$ cat src/rtl/vector_mem_reader.sv
// rtl/vector_mem_reader.sv - reads a vector from single-port memory and streams it as PAR-lane beats
module vector_mem_reader #(
   parameter int DATA_WIDTH  = 32,
   parameter int PAR         = 4,
   parameter int INDEX_WIDTH = 16,
   parameter int ADDR_WIDTH  = 10
) (
   input  logic                      clk,
   input  logic                      rst_n,
   input  logic                      start,
   input  logic [ADDR_WIDTH-1:0]     base_addr,
   input  logic [INDEX_WIDTH-1:0]    length,
   output logic                      busy,
   output logic                      done,
   output logic                      mem_ren,
   output logic [ADDR_WIDTH-1:0]     mem_addr,
   input  logic [PAR*DATA_WIDTH-1:0] mem_rdata,
   output logic                      out_valid,
   input  logic                      out_ready,
   output logic [PAR*DATA_WIDTH-1:0] out_data,
   output logic [INDEX_WIDTH-1:0]    out_index,
   output logic [PAR-1:0]            out_keep,
   output logic                      out_last
);
   localparam int BW = INDEX_WIDTH + 1;
   localparam int EW = INDEX_WIDTH + $clog2(PAR) + 2;

   typedef enum logic [1:0] {S_IDLE, S_READ, S_DRAIN, S_FIN} state_t;
   state_t state, state_nx;

   logic [ADDR_WIDTH-1:0]     base_q;
   logic [INDEX_WIDTH-1:0]    len_q;
   logic [BW-1:0]             beats_q, issued, rd_beat, beats_in;
   logic                      inflight;
   logic [1:0]                buf_count, wr_idx;
   logic [PAR*DATA_WIDTH-1:0] buf_data  [3];
   logic [INDEX_WIDTH-1:0]    buf_index [3];
   logic [PAR-1:0]            buf_keep  [3];
   logic [2:0]                buf_last;
   logic [2:0]                occ;
   logic                      pop, issue;
   logic [EW-1:0]             lane_base;
   logic [PAR*DATA_WIDTH-1:0] push_data;
   logic [PAR-1:0]            push_keep;
   logic                      push_last;

   assign beats_in  = ({1'b0, length} + BW'(PAR - 1)) / BW'(PAR);
   assign out_valid = (buf_count != 2'd0);
   assign pop       = out_valid & out_ready;
   // Occupancy after this cycle's pop; lets a read issue against a full buffer that is draining.
   assign occ       = {1'b0, buf_count} + {2'b0, inflight} - {2'b0, pop};
   assign issue     = (state == S_READ) && (issued < beats_q) && (occ < 3'd3);
   assign mem_ren   = issue;
   assign mem_addr  = base_q + ADDR_WIDTH'(issued);
   assign busy      = (state == S_READ) || (state == S_DRAIN);
   assign done      = (state == S_FIN);
   assign wr_idx    = buf_count - {1'b0, pop};

   assign out_data  = buf_data[0];
   assign out_index = buf_index[0];
   assign out_keep  = buf_keep[0];
   assign out_last  = buf_last[0];

   always_comb begin
      lane_base = EW'(rd_beat) * EW'(PAR);
      push_keep = '0;
      push_data = '0;
      for (int j = 0; j < PAR; j++) begin
         push_keep[j] = (lane_base + EW'(j)) < EW'(len_q);
         if (push_keep[j])
            push_data[j*DATA_WIDTH +: DATA_WIDTH] = mem_rdata[j*DATA_WIDTH +: DATA_WIDTH];
      end
      push_last = (rd_beat == beats_q - BW'(1));
   end

   always_comb begin
      state_nx = state;
      case (state)
         S_IDLE:  if (start) state_nx = (length == '0) ? S_FIN : S_READ;
         S_READ:  if (issue && (issued + BW'(1) == beats_q)) state_nx = S_DRAIN;
         S_DRAIN: if (pop && out_last) state_nx = S_FIN;
         S_FIN:   state_nx = S_IDLE;
         default: state_nx = S_IDLE;
      endcase
   end

   always_ff @(posedge clk) begin
      if (!rst_n) begin
         state     <= S_IDLE;
         base_q    <= '0;
         len_q     <= '0;
         beats_q   <= '0;
         issued    <= '0;
         rd_beat   <= '0;
         inflight  <= 1'b0;
         buf_count <= '0;
         buf_last  <= '0;
         for (int i = 0; i < 3; i++) begin
            buf_data[i]  <= '0;
            buf_index[i] <= '0;
            buf_keep[i]  <= '0;
         end
      end else begin
         state    <= state_nx;
         inflight <= issue;
         if (state == S_IDLE && start) begin
            base_q  <= base_addr;
            len_q   <= length;
            beats_q <= beats_in;
            issued  <= '0;
         end
         if (issue) begin
            issued  <= issued + BW'(1);
            rd_beat <= issued;
         end
         // Shift-register FIFO: entry 0 drives the outputs, vacated slots refill with zero.
         if (pop) begin
            buf_data[0]  <= buf_data[1];
            buf_data[1]  <= buf_data[2];
            buf_data[2]  <= '0;
            buf_index[0] <= buf_index[1];
            buf_index[1] <= buf_index[2];
            buf_index[2] <= '0;
            buf_keep[0]  <= buf_keep[1];
            buf_keep[1]  <= buf_keep[2];
            buf_keep[2]  <= '0;
            buf_last     <= {1'b0, buf_last[2:1]};
         end
         if (inflight) begin
            buf_data[wr_idx]  <= push_data;
            buf_index[wr_idx] <= INDEX_WIDTH'(lane_base);
            buf_keep[wr_idx]  <= push_keep;
            buf_last[wr_idx]  <= push_last;
         end
         buf_count <= buf_count + {1'b0, inflight} - {1'b0, pop};
      end
   end
endmodule
$ cat config.mk
export PLATFORM = asap7
export DESIGN_NAME = vector_mem_reader
export DESIGN_NICKNAME = d
export VERILOG_FILES = /design/src/rtl/vector_mem_reader.sv
export SDC_FILE = /design/constraint.sdc
export NUM_CORES = 1
export LEC_CHECK = 0
export BUFFER_PORTS_ARGS = -buffer_cell BUFx2_ASAP7_75t_R
export CAP_MARGIN = 20
export CORE_MARGIN = 1
export CORE_UTILIZATION = 30
export CORNER = TC
export DETAILED_ROUTE_END_ITERATION = 10
export GPL_TIMING_DRIVEN = 1
export SYNTH_ARGS = -nofsm -noshare
export SYNTH_HDL_FRONTEND = slang
export SYNTH_SLANG_ARGS = --single-unit
$ cat constraint.sdc
# times in ps, capacitances in fF
create_clock -name clk -period 720 [get_ports clk]
set_clock_uncertainty 15 [all_clocks]
set_input_delay 144 -clock clk [delete_from_list [all_inputs] [get_ports clk]]
set_output_delay 144 -clock clk [all_outputs]
set_load 1 [all_outputs]
**Word-level counts from Yosys, hierarchy flattened**

Memories as Yosys holds them, arrays and structs flattened.
Index checks and enable logic that the tools add are counted.

- Equal/unequal tests: 8
- Multipliers: 0
- Order comparisons: 8
- Bitwise gates (word level): 10
- Reduce and logical (&&, ||, !) cells: 12
- $add $sub $neg: 12
- Shifts and indexed selects: 0
- Divide/modulo/power cells: 0
- Muxes and demuxes: 33

Operators by type and width:

| kind | number |
|---|---|
| 128-bit two-way mux | 3 |
| 32-bit two-way mux | 4 |
| 20-bit by 16-bit < comparator with 1-bit output | 3 |
| 16-bit two-way mux | 3 |
| 19-bit by 2-bit adder with 20-bit output (second input constant) | 2 |
| 17-bit two-way mux | 2 |
| 19-bit by 1-bit adder with 20-bit output (second input constant) | 1 |
| 19-bit by 16-bit < comparator with 1-bit output | 1 |
| 16-bit by 2-bit adder with 17-bit output (second input constant) | 1 |
| 17-bit by 1-bit adder with 17-bit output (second input constant) | 1 |
| 17-bit by 15-bit equality test with 1-bit output | 1 |
| 17-bit equality test | 1 |
| 17-bit by 15-bit < comparator with 1-bit output | 1 |
| 16-bit logical NOT | 1 |
| 15-bit by 1-bit subtractor with 16-bit output (second input constant) | 1 |
| 4-bit two-way mux | 3 |
| 10-bit adder | 1 |
| 3-bit two-way mux | 3 |
| 1-bit OR | 9 |
| 1-bit two-way mux | 8 |
| 2-bit two-way mux | 4 |
| 2-bit case mux with 4 select lines | 1 |
| 1-bit logical AND | 6 |
| 2-bit equality test (second input constant) | 2 |
| other kinds (17) | 20 |

- Logic and storage cells: 95
- Input bits: 158
- Memory bits (read-only): 0
- Bits in writable memories: 444
- Memories kept: 3
- Register bits after elaboration: 83
- Output and inout port bits: 163
- Latch bits: 0

Memories:

| name | depth | width | rd ports | clocked after memory_dff | wr ports | line | RTL |
|---|---|---|---|---|---|---|---|
| buf_data | 3 | 128 | 3 | 0 | 4 | 36 | `logic [PAR*DATA_WIDTH-1:0] buf_data [3];` |
| buf_index | 3 | 16 | 3 | 0 | 4 | 37 | `logic [INDEX_WIDTH-1:0] buf_index [3];` |
| buf_keep | 3 | 4 | 3 | 0 | 4 | 38 | `logic [PAR-1:0] buf_keep [3];` |

**Logic depth before layout (Yosys ltp)**

Gate-level depths: netlist of the first run.

- Word-level depth: 9
- Gate-level depth with buffers: 14
- Mapped depth without buffers: 13

**Least setup slack after synthesis of the first run**

Ideal clock, no wire load.

- Path kind: register -> output
- Start point: register issued[1]
- End point: output mem_addr[8]
- Data required time: 561.0 ps
- Arrival time: 392.4 ps
- Path buffers: 0
- Slack: 168.6 ps
- Stages on the path, launching flop included: 14
- Path through: DFFHQNx1 -> INVx1 -> FAx1 -> INVx1 -> FAx1 -> INVx1 -> FAx1 -> INVx1 -> FAx1 -> INVx1 -> FAx1 -> MAJx2 -> MAJx2 -> XNOR2x2

- Word-level cells in the longest chain between the ends: 1

Ends and longest elaborated chain:

| what | line | RTL |
|---|---|---|
| start: declaration | 33 | `logic [BW-1:0] beats_q, issued, rd_beat, beats_in;` |
| start signal: assignment | 113 | `issued <= issued + BW'(1);` |
| 10-bit adder | 54 | `assign mem_addr = base_q + ADDR_WIDTH'(issued);` |
| end: declaration | 16 | `output logic [ADDR_WIDTH-1:0] mem_addr,` |

No other way between the ends.

**Worst setup path after layout of the first run**

Same ends and word-level chain as after synthesis.

==> results of run 1 <==
## final timing paths
kind	start	end	slack, ps
worst min-delay path	buf_data[1][125]	buf_data[1][125]	40
worst max-delay path	issued[1]	mem_addr[8]	28
worst min register to register	buf_data[1][125]	buf_data[1][125]	40
worst max register to register	rd_beat[7]	buf_data[0][108]	218
## worst max-delay path, cell delays in order, from the launching register on
cell and delay (ps):
DFFHQNx2_ASAP7_75t_R 71, INVx2_ASAP7_75t_R 22, FAx1_ASAP7_75t_R 27, INVx1_ASAP7_75t_R 17
FAx1_ASAP7_75t_R 25, INVx1_ASAP7_75t_R 19, FAx1_ASAP7_75t_R 23, INVx1_ASAP7_75t_R 18
FAx1_ASAP7_75t_R 32, INVx1_ASAP7_75t_R 21, FAx1_ASAP7_75t_R 36, MAJx2_ASAP7_75t_R 33
MAJx2_ASAP7_75t_R 24, XNOR2x2_ASAP7_75t_R 35, BUFx2_ASAP7_75t_R 20
## final cells by class
class | count | area (um^2)
clock buffers | 41 | 10.5
clock inverters | 13 | 2.70
fillers | 5274 | 768
inverters | 409 | 17.9
multi-input cells | 1516 | 162
flip-flops and latches | 517 | 151
well taps | 313 | 9.13
tie cells | 2 | 0.0875
repair buffers | 354 | 27.3
## kinds of logic after synthesis
kind of cell,synth area share (%)
AO/OA/AOI/OAI,30.9
buffers and inverters,10.1
flip-flops,43.3
AND/OR/NAND/NOR,11.5
XOR/XNOR,3.18
adder cells (fa/ha/maj),1.01
other,0.0126
## power groups by stage
stage / logic (mW) / registers (mW) / clock network, mW
6_report: 0.415 / 0.969 / 0.643
5_1_grt: 0.440 / 0.970 / 0.678
4_1_cts: 0.419 / 0.970 / 0.653
3_5_place_dp: 0.417 / 0.999 / 0
3_3_place_gp: 0.416 / 0.999 / 0
2_1_floorplan: 0.331 / 0.986 / 0
## metal layers
metal  vias to the layer above  GRT usage (%)  wire [um]
M1                        9569              -          -
M2                       13500           18.7       3550
M3                        1383           14.4       3830
M4                         206           2.61        928
M5                           0           1.59        270
M6                           0              0          0
M7                           -              0          0
## Yosys cell counts, drive strengths merged (5+ instances only)
| cell | n |
|---|---|
| OA211 | 162 |
| OAI21 | 73 |
| AND5 | 10 |
| OR2 | 21 |
| MAJ | 19 |
| AOI22 | 36 |
| INV | 409 |
| OAI22 | 17 |
| AO22 | 12 |
| AND4 | 25 |
| AND3 | 37 |
| OR4 | 14 |
| DFFHQN | 517 |
| OA21 | 120 |
| XOR2 | 23 |
| FA | 5 |
| AND2 | 42 |
| NAND2 | 171 |
| OA22 | 5 |
| XNOR2 | 46 |
| OR3 | 63 |
| BUF | 226 |
| AO21 | 295 |
| AO221 | 46 |
| AOI21 | 47 |
| NOR2 | 57 |
| AO32 | 162 |
## sequential cells by signal, indices dropped and copies added (netlist names)
signal     count
buf_keep      12
buf_index     42
issued        15
state          2
rd_beat       15
base_q        10
buf_data     384
len_q         16
inflight       1
buf_count      2
buf_last       3
beats_q       15
## through the flow
step           worst slack (ps)  std cells  util [%]  area (um^2)  hold slack [ps]
2_1_floorplan               169       2670         -          348             38.2
3_3_place_gp                117       3109      32.0          367             39.4
3_5_place_dp                113       3109      32.0          367             39.6
4_1_cts                    7.92       3163      33.1          380             29.6
5_1_grt                    1.67       3165      33.1          381             32.1
6_report                   28.1       3165      33.1          381             39.6
## what timing repair did
action                                  in CTS  in global routing
endpoints found under the setup margin       2                  2
pin swaps                                    0                  0
setup buffers                                0                  2
resized for setup                            2                  1
==> results list, run 1 <==
- In this run the worst path has a maximum fanout of 6.
- Post-cts hold buffer count: 0
- Y dimension of the die: 36.1 um
- Headroom to the max-slew limit came out at 9.42%.
- Final Setup Violations: 0
- The worst setup path is launched from a register.
- The post-route netlist has 30.3% of its cells at a drive strength greater than 1.
- CTS built an H-tree with a depth of 1.
* Summed instance area of the synthesized netlist: 348 um^2
* Cell Rows: 125
* Final weighted congestion of routability-driven global placement: 0.542
- Bufs on Longest Clock Path: 3
- Clock-pin slew was measured on the worst setup and hold paths at 17 ps.
* Static power due to leakage: 336 nW
- STA puts the critical path data required time at 561 ps.
- Max-cap violations in this run came to 0.
* Part of the total power dissipated in sequential elements: 47.8%
* Via count of the first global-routing pass: 21800
- Class of the most critical setup path: reg -> out
- TritonCTS built the clock tree.
- Number of distinct library cells after synthesis: 45
* Yosys reg bits: 517
- Net switching is 29.1% of the power.
* Effective utilization at floorplan: 30.3%
* Most common flop cell mapped by yosys: DFFHQNx1_ASAP7_75t_R
- The total area inside the core boundary comes to 1150 um^2.
- Clock latency on the worst-skew pair, taken at its later pin, is 110 ps.
- Power per unit of standard cell area: 5320 nW/um^2
* Proportion of power drawn by the clock network: 31.7%
- Area grow syn2layout: 9.37%
* Peak Freq: 1.45 GHz
* Final period util: 96.1%
- Post-synth top area share: 43.3%
- Global routing finished with a remaining overflow of 0.
* DRC marker count from the first detailed-route iteration: 744
- Leaving out fill and tap cells, the most frequent cells in the layout are DFFHQNx1_ASAP7_75t_R, INVx1_ASAP7_75t_R, BUFx2_ASAP7_75t_R.
- The detail route stage leaves a number of antenna-violating nets equal to 0.
* Final total power: 2.03 mW
- Fraction of registers with async set or reset after synthesis: 0%
- Measured slew at the worst slew-check pin: 290 ps
- Largest net degree at the start of global routing: 134
- Part of the power in combinational logic: 20.5%
- Post-detailed-placement half-perimeter wirelength: 5630 um
* Root Buffer: BUFx8_ASAP7_75t_R
- Overall fraction of global-route tracks in use: 7.62%
* CTS buffer count: 30
* Most area-hungry cell type in the Yosys netlist: DFFHQNx1_ASAP7_75t_R
* Hold-critical path depth: 1
- The count of buffers added on input and output ports is 318.
* Internal power component: 1.44 mW
- Count of vias placed by the detailed router: 24600
* Top post-synthesis cells by area: DFFHQNx1_ASAP7_75t_R, AO21x1_ASAP7_75t_R, AO32x1_ASAP7_75t_R
- I/O pin total: 321
- STA classifies the critical path endpoint as an output pin.
- Most common cell after layout, fill and taps aside: DFFHQNx1_ASAP7_75t_R
- Sequential cells were found to cover 43.3% of the synthesized design area.
* Synthesized netlist cell count: 2669
* Setup Total Neg Slack: 0 ps
* Die area: 1300 um^2
- Counting every sink on the clock net gives 517.
- Count of yosys warnings during synthesis: 1
* Path category of the worst min-delay check: reg -> reg
* Avg WL per Cell: 2.71 um
- Worst VDD drop: 2.09 mV
- Number of pins exceeding their max-slew limit in the final report: 0
- Run status: complete, no violations
- Hold Violations, Final: 0
- The number of cells on the worst reg-to-reg path is 8.
* Width of the chip: 36.1 um
- STA puts the critical path data arrival time at 533 ps.
- First-pass GRT wire length: 12700 um
- In this run the power spent charging and discharging nets is 0.590 mW.
- Post-route DRC violation count: 0
* Unrepaired setup endpoints after global routing: false
* Total iterations of the first detailed-routing run: 5
* Avg Synthesized Cell Area: 0.130 um^2
- After the last flow step, the layout net total stands at 2993.
- After detailed routing, the total wire length is 8580 um.
* Per-cell via count in the routed design: 7.79
- 0 antenna diodes ended up in the layout.
- Post-route minimum period: 692 ps
Power figures use the tool's default switching activity.
==> run 2, diff against run 1 <==
--- a/config.mk
+++ b/config.mk
@@ -12,6 +12,8 @@
 export CORNER = TC
 export DETAILED_ROUTE_END_ITERATION = 10
 export GPL_TIMING_DRIVEN = 1
+export RECOVER_POWER = 25
 export SYNTH_ARGS = -nofsm -noshare
 export SYNTH_HDL_FRONTEND = slang
 export SYNTH_SLANG_ARGS = --single-unit
+export TNS_END_PERCENT = 1
==> run 2 against run 1 <==
  * Die area unchanged
  * Register-to-register slack hardly changed
  * Global-route usage stayed put
  * Maximum frequency is essentially flat
  * Largest power group unchanged
  * Clock power hardly changed
==> results list, run 2 (same netlist as run 1, synthesis figures left out) <==
- Final WL: 8580 um (unchanged)
- Register clock-pin slew on the reported worst setup and hold paths: 17 ps (about the same)
- Critical path's most frequent cell: FAx1_ASAP7_75t_R
* CP peak stage delay: 71 ps (about the same)
- Startpoint kind of the worst setup timing path: register
- The standard cell area after detailed placement was 367 um^2 (unchanged).
- The initial standard-cell utilization of the core was 30.3% (unchanged).
- NumNets Final: 2993 (unchanged)
- Cell with the largest stage delay on the worst path: DFFHQNx2_ASAP7_75t_R
- The maximum number of pins on one net before global-route repair is 134 (unchanged).
- Count of vias placed by the detailed router: 24700 (+0.065%)
* Area grow syn2layout: 9.34% (about the same)
- Largest regs: buf_data x384, buf_index x42, len_q x16
- The detailed router's first-iteration violation count came to 739 (-0.67%).
* Clock Sinks: 517 (unchanged)
- Final period util: 96.1% (about the same)
- The library cells used most frequently in the layout, excluding fill and tap cells, are DFFHQNx1_ASAP7_75t_R, INVx1_ASAP7_75t_R, BUFx2_ASAP7_75t_R.
* Post-route DRC violation count: 0 (unchanged)
- Crit path max fanout: 6 (unchanged)
* Peak Freq: 1.45 GHz (about the same)
- Overall fraction of global-route tracks in use: 7.62% (unchanged)
* Kind of capture point of the worst setup path: output pin
- The max-cap check violation count came to 0 (unchanged).
- First-pass GRT wire length: 12700 um (unchanged)
- The static leakage is 336 nW (about the same).
* Cell Rows: 125 (unchanged)
- Avg WL per Cell: 2.71 um (unchanged)
* CTS tree: done
- Root Buffer: BUFx8_ASAP7_75t_R
- Post-route minimum period: 692 ps (-0.0371 ps)
- Setup repair after global routing left no endpoint under its margin.
- CORE AREA: 1150 um^2 (unchanged)
- Cells after DPL: 3109 (unchanged)
- The worst endpoint required time is 561 ps (about the same).
* Total iterations of the first detailed-routing run: 5 (unchanged)
- The worst setup slack after placement is 113 ps (unchanged).
- Latest clock arrival within the worst-skew pair: 110 ps (about the same)
- The relative slew slack is 9.42% (unchanged).
- Area of the multi-input gates: 162 um^2 (unchanged)
- The floorplan die width came to 36.1 um (unchanged).
* Number of pins exceeding their max-slew limit in the final report: 0 (unchanged)
* Final Setup Violations: 0 (unchanged)
- The deepest level of the CTS H-tree was 1 (unchanged).
* Final weighted congestion of routability-driven global placement: 0.542 (unchanged)
- The register with the most flip-flops in the final layout is buf_data.
- Core utilization of the finished layout: 33.1% (about the same)
* Path category of the worst min-delay check: reg -> reg
* Flip-flop count of the largest register after layout: 384 (unchanged)
* Power per unit of standard cell area: 5320 nW/um^2 (about the same)
- Filler instances: 5275 (+0.019%)
* Run status: complete, no violations
* Bufs on Longest Clock Path: 3 (unchanged)
- The number of antenna diodes was 0 (unchanged).
- The worst hold slack after final layout is 39.6 ps (unchanged).
- The final number of hold-violating endpoints is 0 (unchanged).
- Per-cell via count in the routed design: 7.79 (about the same)
* Final total power: 2.03 mW (about the same)
- The HPWL after detailed placement is 5630 um (unchanged).
* Worst path bufs/invs: 6 (unchanged)
- Fraction of final layout cells sized beyond drive strength 1: 30.3% (unchanged)
- The pin slew with the least headroom to its limit was 290 ps (unchanged).
* Crit path DAT: 533 ps (about the same)
- Walking the worst path, the cells encountered are INVx2, FAx1, INVx1, FAx1, INVx1, FAx1, INVx1, FAx1, INVx1, FAx1, MAJx2, MAJx2, XNOR2x2, BUFx2.
- CTS buffer count: 30 (unchanged)
- Gate family responsible for the most delay along the worst path: adder cells
* Setup Total Neg Slack: 0 ps (unchanged)
- I/O pin total: 321 (unchanged)
- The critical path is of the reg -> out type.
* Non-filler instance count after layout: 3165 (unchanged)
- Via count of the first global-routing pass: 21800 (unchanged)
* Post-route worst setup slack: 28.1 ps (+0.0371 ps)
* Most common cell after layout, fill and taps aside: DFFHQNx1_ASAP7_75t_R
- Die area: 1300 um^2 (unchanged)
* Port-buffer cells: 318 (unchanged)
- Final standard cell area without fillers: 381 um^2 (about the same)
- Worst VDD drop: 2.08 mV (about the same)
- Y dimension of the die: 36.1 um (unchanged)
- The register area came to 151 um^2 (unchanged).
* Overflow left after global routing: 0 (unchanged)
- The final antenna-violating net count was 0 (unchanged).
==> run 2: changes by cell type in the layout (fill, tap and decap cells not counted) <==
cell,before,now
BUFx3_ASAP7_75t_R,23,21
BUFx2_ASAP7_75t_R,323,326
BUFx6f_ASAP7_75t_R,10,9
==> run 2: power by group <==
part | leakage [nW] | switching (mW) | total (mW) | internal [mW]
Combinational | 203 | 0.223 | 0.415 | 0.192
Sequential | 115 | 0.0418 | 0.969 | 0.927
Clock | 18.1 | 0.325 | 0.643 | 0.317
Total | 336 | 0.590 | 2.03 | 1.44
==> run 2: final timing paths <==
check | from | endpoint | slack, ps | depth (start not counted)
hold reg to reg | buf_data[1][125] | buf_data[1][125] | 40 | 1
setup reg to reg | rd_beat[7] | buf_data[0][108] | 218 | 8
hold / removal | buf_data[1][125] | buf_data[1][125] | 40 | 1
setup / recovery | issued[1] | mem_addr[8] | 28 | 14
==> run 2: layout make-up <==
type,count,area share [%]
Clock buffer,41,2.76
Clock inverter,13,0.709
Inverter,409,4.71
Multi-Input combinational cell,1516,42.6
Sequential cell,517,39.6
Tap cell,313,2.40
Tie cell,2,0.0230
Timing Repair Buffer,354,7.14
==> run 2: per-layer routing <==
| metal | vias to the layer above | share of wire, % | routed length (um) | track usage [%] |
|---|---|---|---|---|
| M7 | - | 0 | 0 | 0 |
| M6 | 0 | 0 | 0 | 0 |
| M5 | 0 | 3.2 | 272 | 1.59 |
| M4 | 208 | 11 | 929 | 2.61 |
| M3 | 1382 | 45 | 3820 | 14.4 |
| M2 | 13500 | 41 | 3550 | 18.7 |
| M1 | 9569 | - | - | - |
==> run 2: what timing repair did <==
action,4_1_cts,5_1_grt
endpoints found under the setup margin,2,2
setup buffers,0,2
hold buffers,0,0
gates cloned,0,0
endpoints found under the hold margin,0,0
gates resized for setup,2,1
==> run 2: worst reg2reg max path: cells and delay by family, from the launching register on <==
kind / cells / stage delay, ps
buf+inv: 1 / 57
xor+xnor: 1 / 45
compound gates: 5 / 194
flops: 1 / 78
simple gates: 1 / 94
==> run 3, diff against run 2 <==
--- a/config.mk
+++ b/config.mk
@@ -12,6 +12,7 @@
 export CORNER = TC
 export DETAILED_ROUTE_END_ITERATION = 10
 export GPL_TIMING_DRIVEN = 1
+export PLACE_DENSITY_LB_ADDON = 0.3
 export RECOVER_POWER = 25
 export SYNTH_ARGS = -nofsm -noshare
 export SYNTH_HDL_FRONTEND = slang
==> run 3 against run 2 <==
  * The flow now finishes with violations (capacitance limit, slew limit)
  * Worst hold slack worse by 0.18 ps
  * Maximum frequency rose by 0.29%
  * First-iteration DRC count fell by 17%
  * Largest cell class unchanged
  * Largest power group unchanged
==> results list, run 3 (same netlist as run 1, synthesis figures left out) <==
- The flow ran to the end, but the final reports show violations.
- Violations in the final reports: capacitance limit, slew limit
- Area used by sequential logic in the layout: 151 um^2 (unchanged)
- The boundary pin count is 321 (unchanged).
- First-pass GRT wire length: 12800 um (+0.61%)
- The maximum count of clock buffers along a single path came to 3 (unchanged).
- Path category of the worst min-delay check: reg -> reg
* Count of vias placed by the detailed router: 24700 (+0.34%)
- The CTS buffer count is 31 (+3.3%).
- The relative slew slack is -138% (-150 points).
* Clock Sinks: 517 (unchanged)
- Effective utilization at floorplan: 30.3% (unchanged)
* Most common cell after layout, fill and taps aside: DFFHQNx1_ASAP7_75t_R
- Final WL: 8670 um (+1.1%)
- The count of pins over their slew limit was 157 (+157).
- Worst VDD drop: 2.35 mV (+13%)
- Cell Rows: 125 (unchanged)
- Most frequent cells in the layout: DFFHQNx1_ASAP7_75t_R, INVx1_ASAP7_75t_R, BUFx2_ASAP7_75t_R
* Overflow left after global routing: 0 (unchanged)
* CORE AREA: 1150 um^2 (unchanged)
* Via count of the first global-routing pass: 21800 (-0.16%)
* Overall fraction of global-route tracks in use: 7.69% (+0.069 points)
* Measured slew at the worst slew-check pin: 763 ps (+473 ps)
* Area of the multi-input gates: 162 um^2 (unchanged)
- Diodes inserted: 0 (unchanged)
* Setup Total Neg Slack: 0 ps (unchanged)
* Final standard cell area without fillers: 382 um^2 (+0.51%)
- Post-route minimum period: 690 ps (-1.97 ps)
- Die area: 1300 um^2 (unchanged)
* Post-detailed-placement half-perimeter wirelength: 5820 um (+3.5%)
- Final Setup Violations: 0 (unchanged)
- The die span in y came to 36.1 um (unchanged).
- The deepest level of the CTS H-tree came to 1 (unchanged).
- DRC marker count from the first detailed-route iteration: 614 (-17%)
* Fraction of final layout cells sized beyond drive strength 1: 30.6% (+0.32 points)
- The number of flip-flops under the largest register name was 384 (unchanged).
* Power per unit of standard cell area: 5510 nW/um^2 (+3.6%)
- The floorplan die width was 36.1 um (unchanged).
- Counting flops per register, the top entry is buf_data.
* Per-cell via count in the routed design: 7.79 (about the same)
- Required time worst endpoint: 561 ps (about the same)
- The maximum fanout encountered on the critical timing path was 6 (unchanged).
- NumNets Final: 3003 (+0.33%)
- The area growth from synthesis to layout is 9.90%.
- The max-cap check violation count is 1 (+1).
- The static leakage is 340 nW (+1.2%).
- The tree is rooted in a BUFx8_ASAP7_75t_R.
- Post-route DRC violation count: 0 (unchanged)
* Unrepaired setup endpoints after global routing: false
- The portion of the clock cycle consumed by the worst path in the final layout came to 95.8% (-0.27 points).
* Crit path DAT: 531 ps (-2 ps)
* Port-buffer cells: 318 (unchanged)
- Remaining antenna violation count: 0 (unchanged)
- Total iterations of the first detailed-routing run: 5 (unchanged)
- Startpoint kind of the worst setup timing path: register
- Cell area after placement: 368 um^2 (+0.18%)
- TritonCTS built the clock tree.
- Kind of capture point of the worst setup path: output pin
* Final weighted congestion of routability-driven global placement: 0.541 (-0.17%)
- Register clock-pin slew on the reported worst setup and hold paths: 17 ps (about the same)
- Latest clock arrival within the worst-skew pair: 111 ps (about the same)
* Filler instances: 5395 (+2.3%)
- Peak Freq: 1.45 GHz (+0.29%)
- The largest registers in the layout are buf_data x384, buf_index x42, len_q x16.
- Class of the most critical setup path: reg -> out
- The maximum number of pins on one net before global-route repair is 157 (+17%).
* Avg WL per Cell: 2.73 um (+0.65%)
- Hold Violations, Final: 0 (unchanged)
run 3: cell types whose count changed in the layout (fill, tap and decap cells not counted), moves of 2 or more:
cell,previous run,this run
BUFx3_ASAP7_75t_R,21,26
INVx3_ASAP7_75t_R,4,2
CKINVDCx6p67_ASAP7_75t_R,2,0
CKINVDCx5p33_ASAP7_75t_R,2,0
INVx6_ASAP7_75t_R,1,3
INVx5_ASAP7_75t_R,1,3
BUFx6f_ASAP7_75t_R,9,15
BUFx24_ASAP7_75t_R,0,4
run 3: final timing paths:
| kind | startpoint | endpoint | slack, ps | cells after the start |
|---|---|---|---|---|
| setup / recovery | issued[1] | mem_addr[8] | 30 | 14 |
| hold / removal | buf_data[1][24] | buf_data[1][24] | 39 | 1 |
| setup reg to reg | buf_count[1] | buf_data[1][60] | 79 | 4 |
| hold reg to reg | buf_data[1][24] | buf_data[1][24] | 39 | 1 |
run 3: area by class of cell:
class	instances	share of cell area, %
multi-input cells	1516	42.4
inverters	409	4.69
tie cells	2	0.0229
flip-flops and latches	517	39.4
well taps	313	2.39
clock buffers	47	3.39
repair buffers	363	7.30
clock inverters	11	0.370
run 3: worst max-delay path, cell delays in order (launching register included):
cell,delay (ps)
DFFHQNx2_ASAP7_75t_R,71
INVx2_ASAP7_75t_R,23
FAx1_ASAP7_75t_R,27
INVx1_ASAP7_75t_R,17
FAx1_ASAP7_75t_R,22
INVx1_ASAP7_75t_R,19
FAx1_ASAP7_75t_R,23
INVx1_ASAP7_75t_R,18
FAx1_ASAP7_75t_R,32
INVx1_ASAP7_75t_R,21
FAx1_ASAP7_75t_R,35
MAJx2_ASAP7_75t_R,33
MAJx2_ASAP7_75t_R,24
XNOR2x2_ASAP7_75t_R,35
BUFx2_ASAP7_75t_R,19
run 3: routing by layer:
metal,wire length (um),vias up,GRT usage (%)
M7,0,-,0
M4,824,200,2.42
M6,0,0,0
M5,269,2,1.58
M3,3780,1240,14.1
M2,3790,13700,19.6
M1,-,9591,-
run 3: stage by stage:
| step | std cells | worst slack [ps] | hold slack, ps | power (mW) | utilization, % |
|---|---|---|---|---|---|
| floorplan | 2670 | 169 | 38.2 | 1.32 | - |
| global placement | 3116 | 116 | 39.4 | 1.42 | 32.0 |
| detailed placement | 3116 | 115 | 39.6 | 1.42 | 32.0 |
| CTS | 3174 | 6.95 | 28.0 | 2.12 | 33.3 |
| global route | 3178 | 1.67 | 32.9 | 2.17 | 33.3 |
| finish | 3178 | 30.1 | 39.5 | 2.11 | 33.3 |
run 3: power by group:
| group | internal [mW] | switching, mW | leakage (nW) | total (mW) |
|---|---|---|---|---|
| logic | 0.196 | 0.223 | 203 | 0.420 |
| clock network | 0.391 | 0.330 | 21.8 | 0.721 |
| registers | 0.927 | 0.0416 | 115 | 0.969 |
run 3: what timing repair did:
| item | 4_1_cts | 5_1_grt |
|---|---|---|
| pin swaps | 0 | 0 |
| setup buffers | 0 | 4 |
| setup endpoints to repair | 2 | 2 |
| hold buffers | 0 | 0 |
| resized for setup | 2 | 1 |
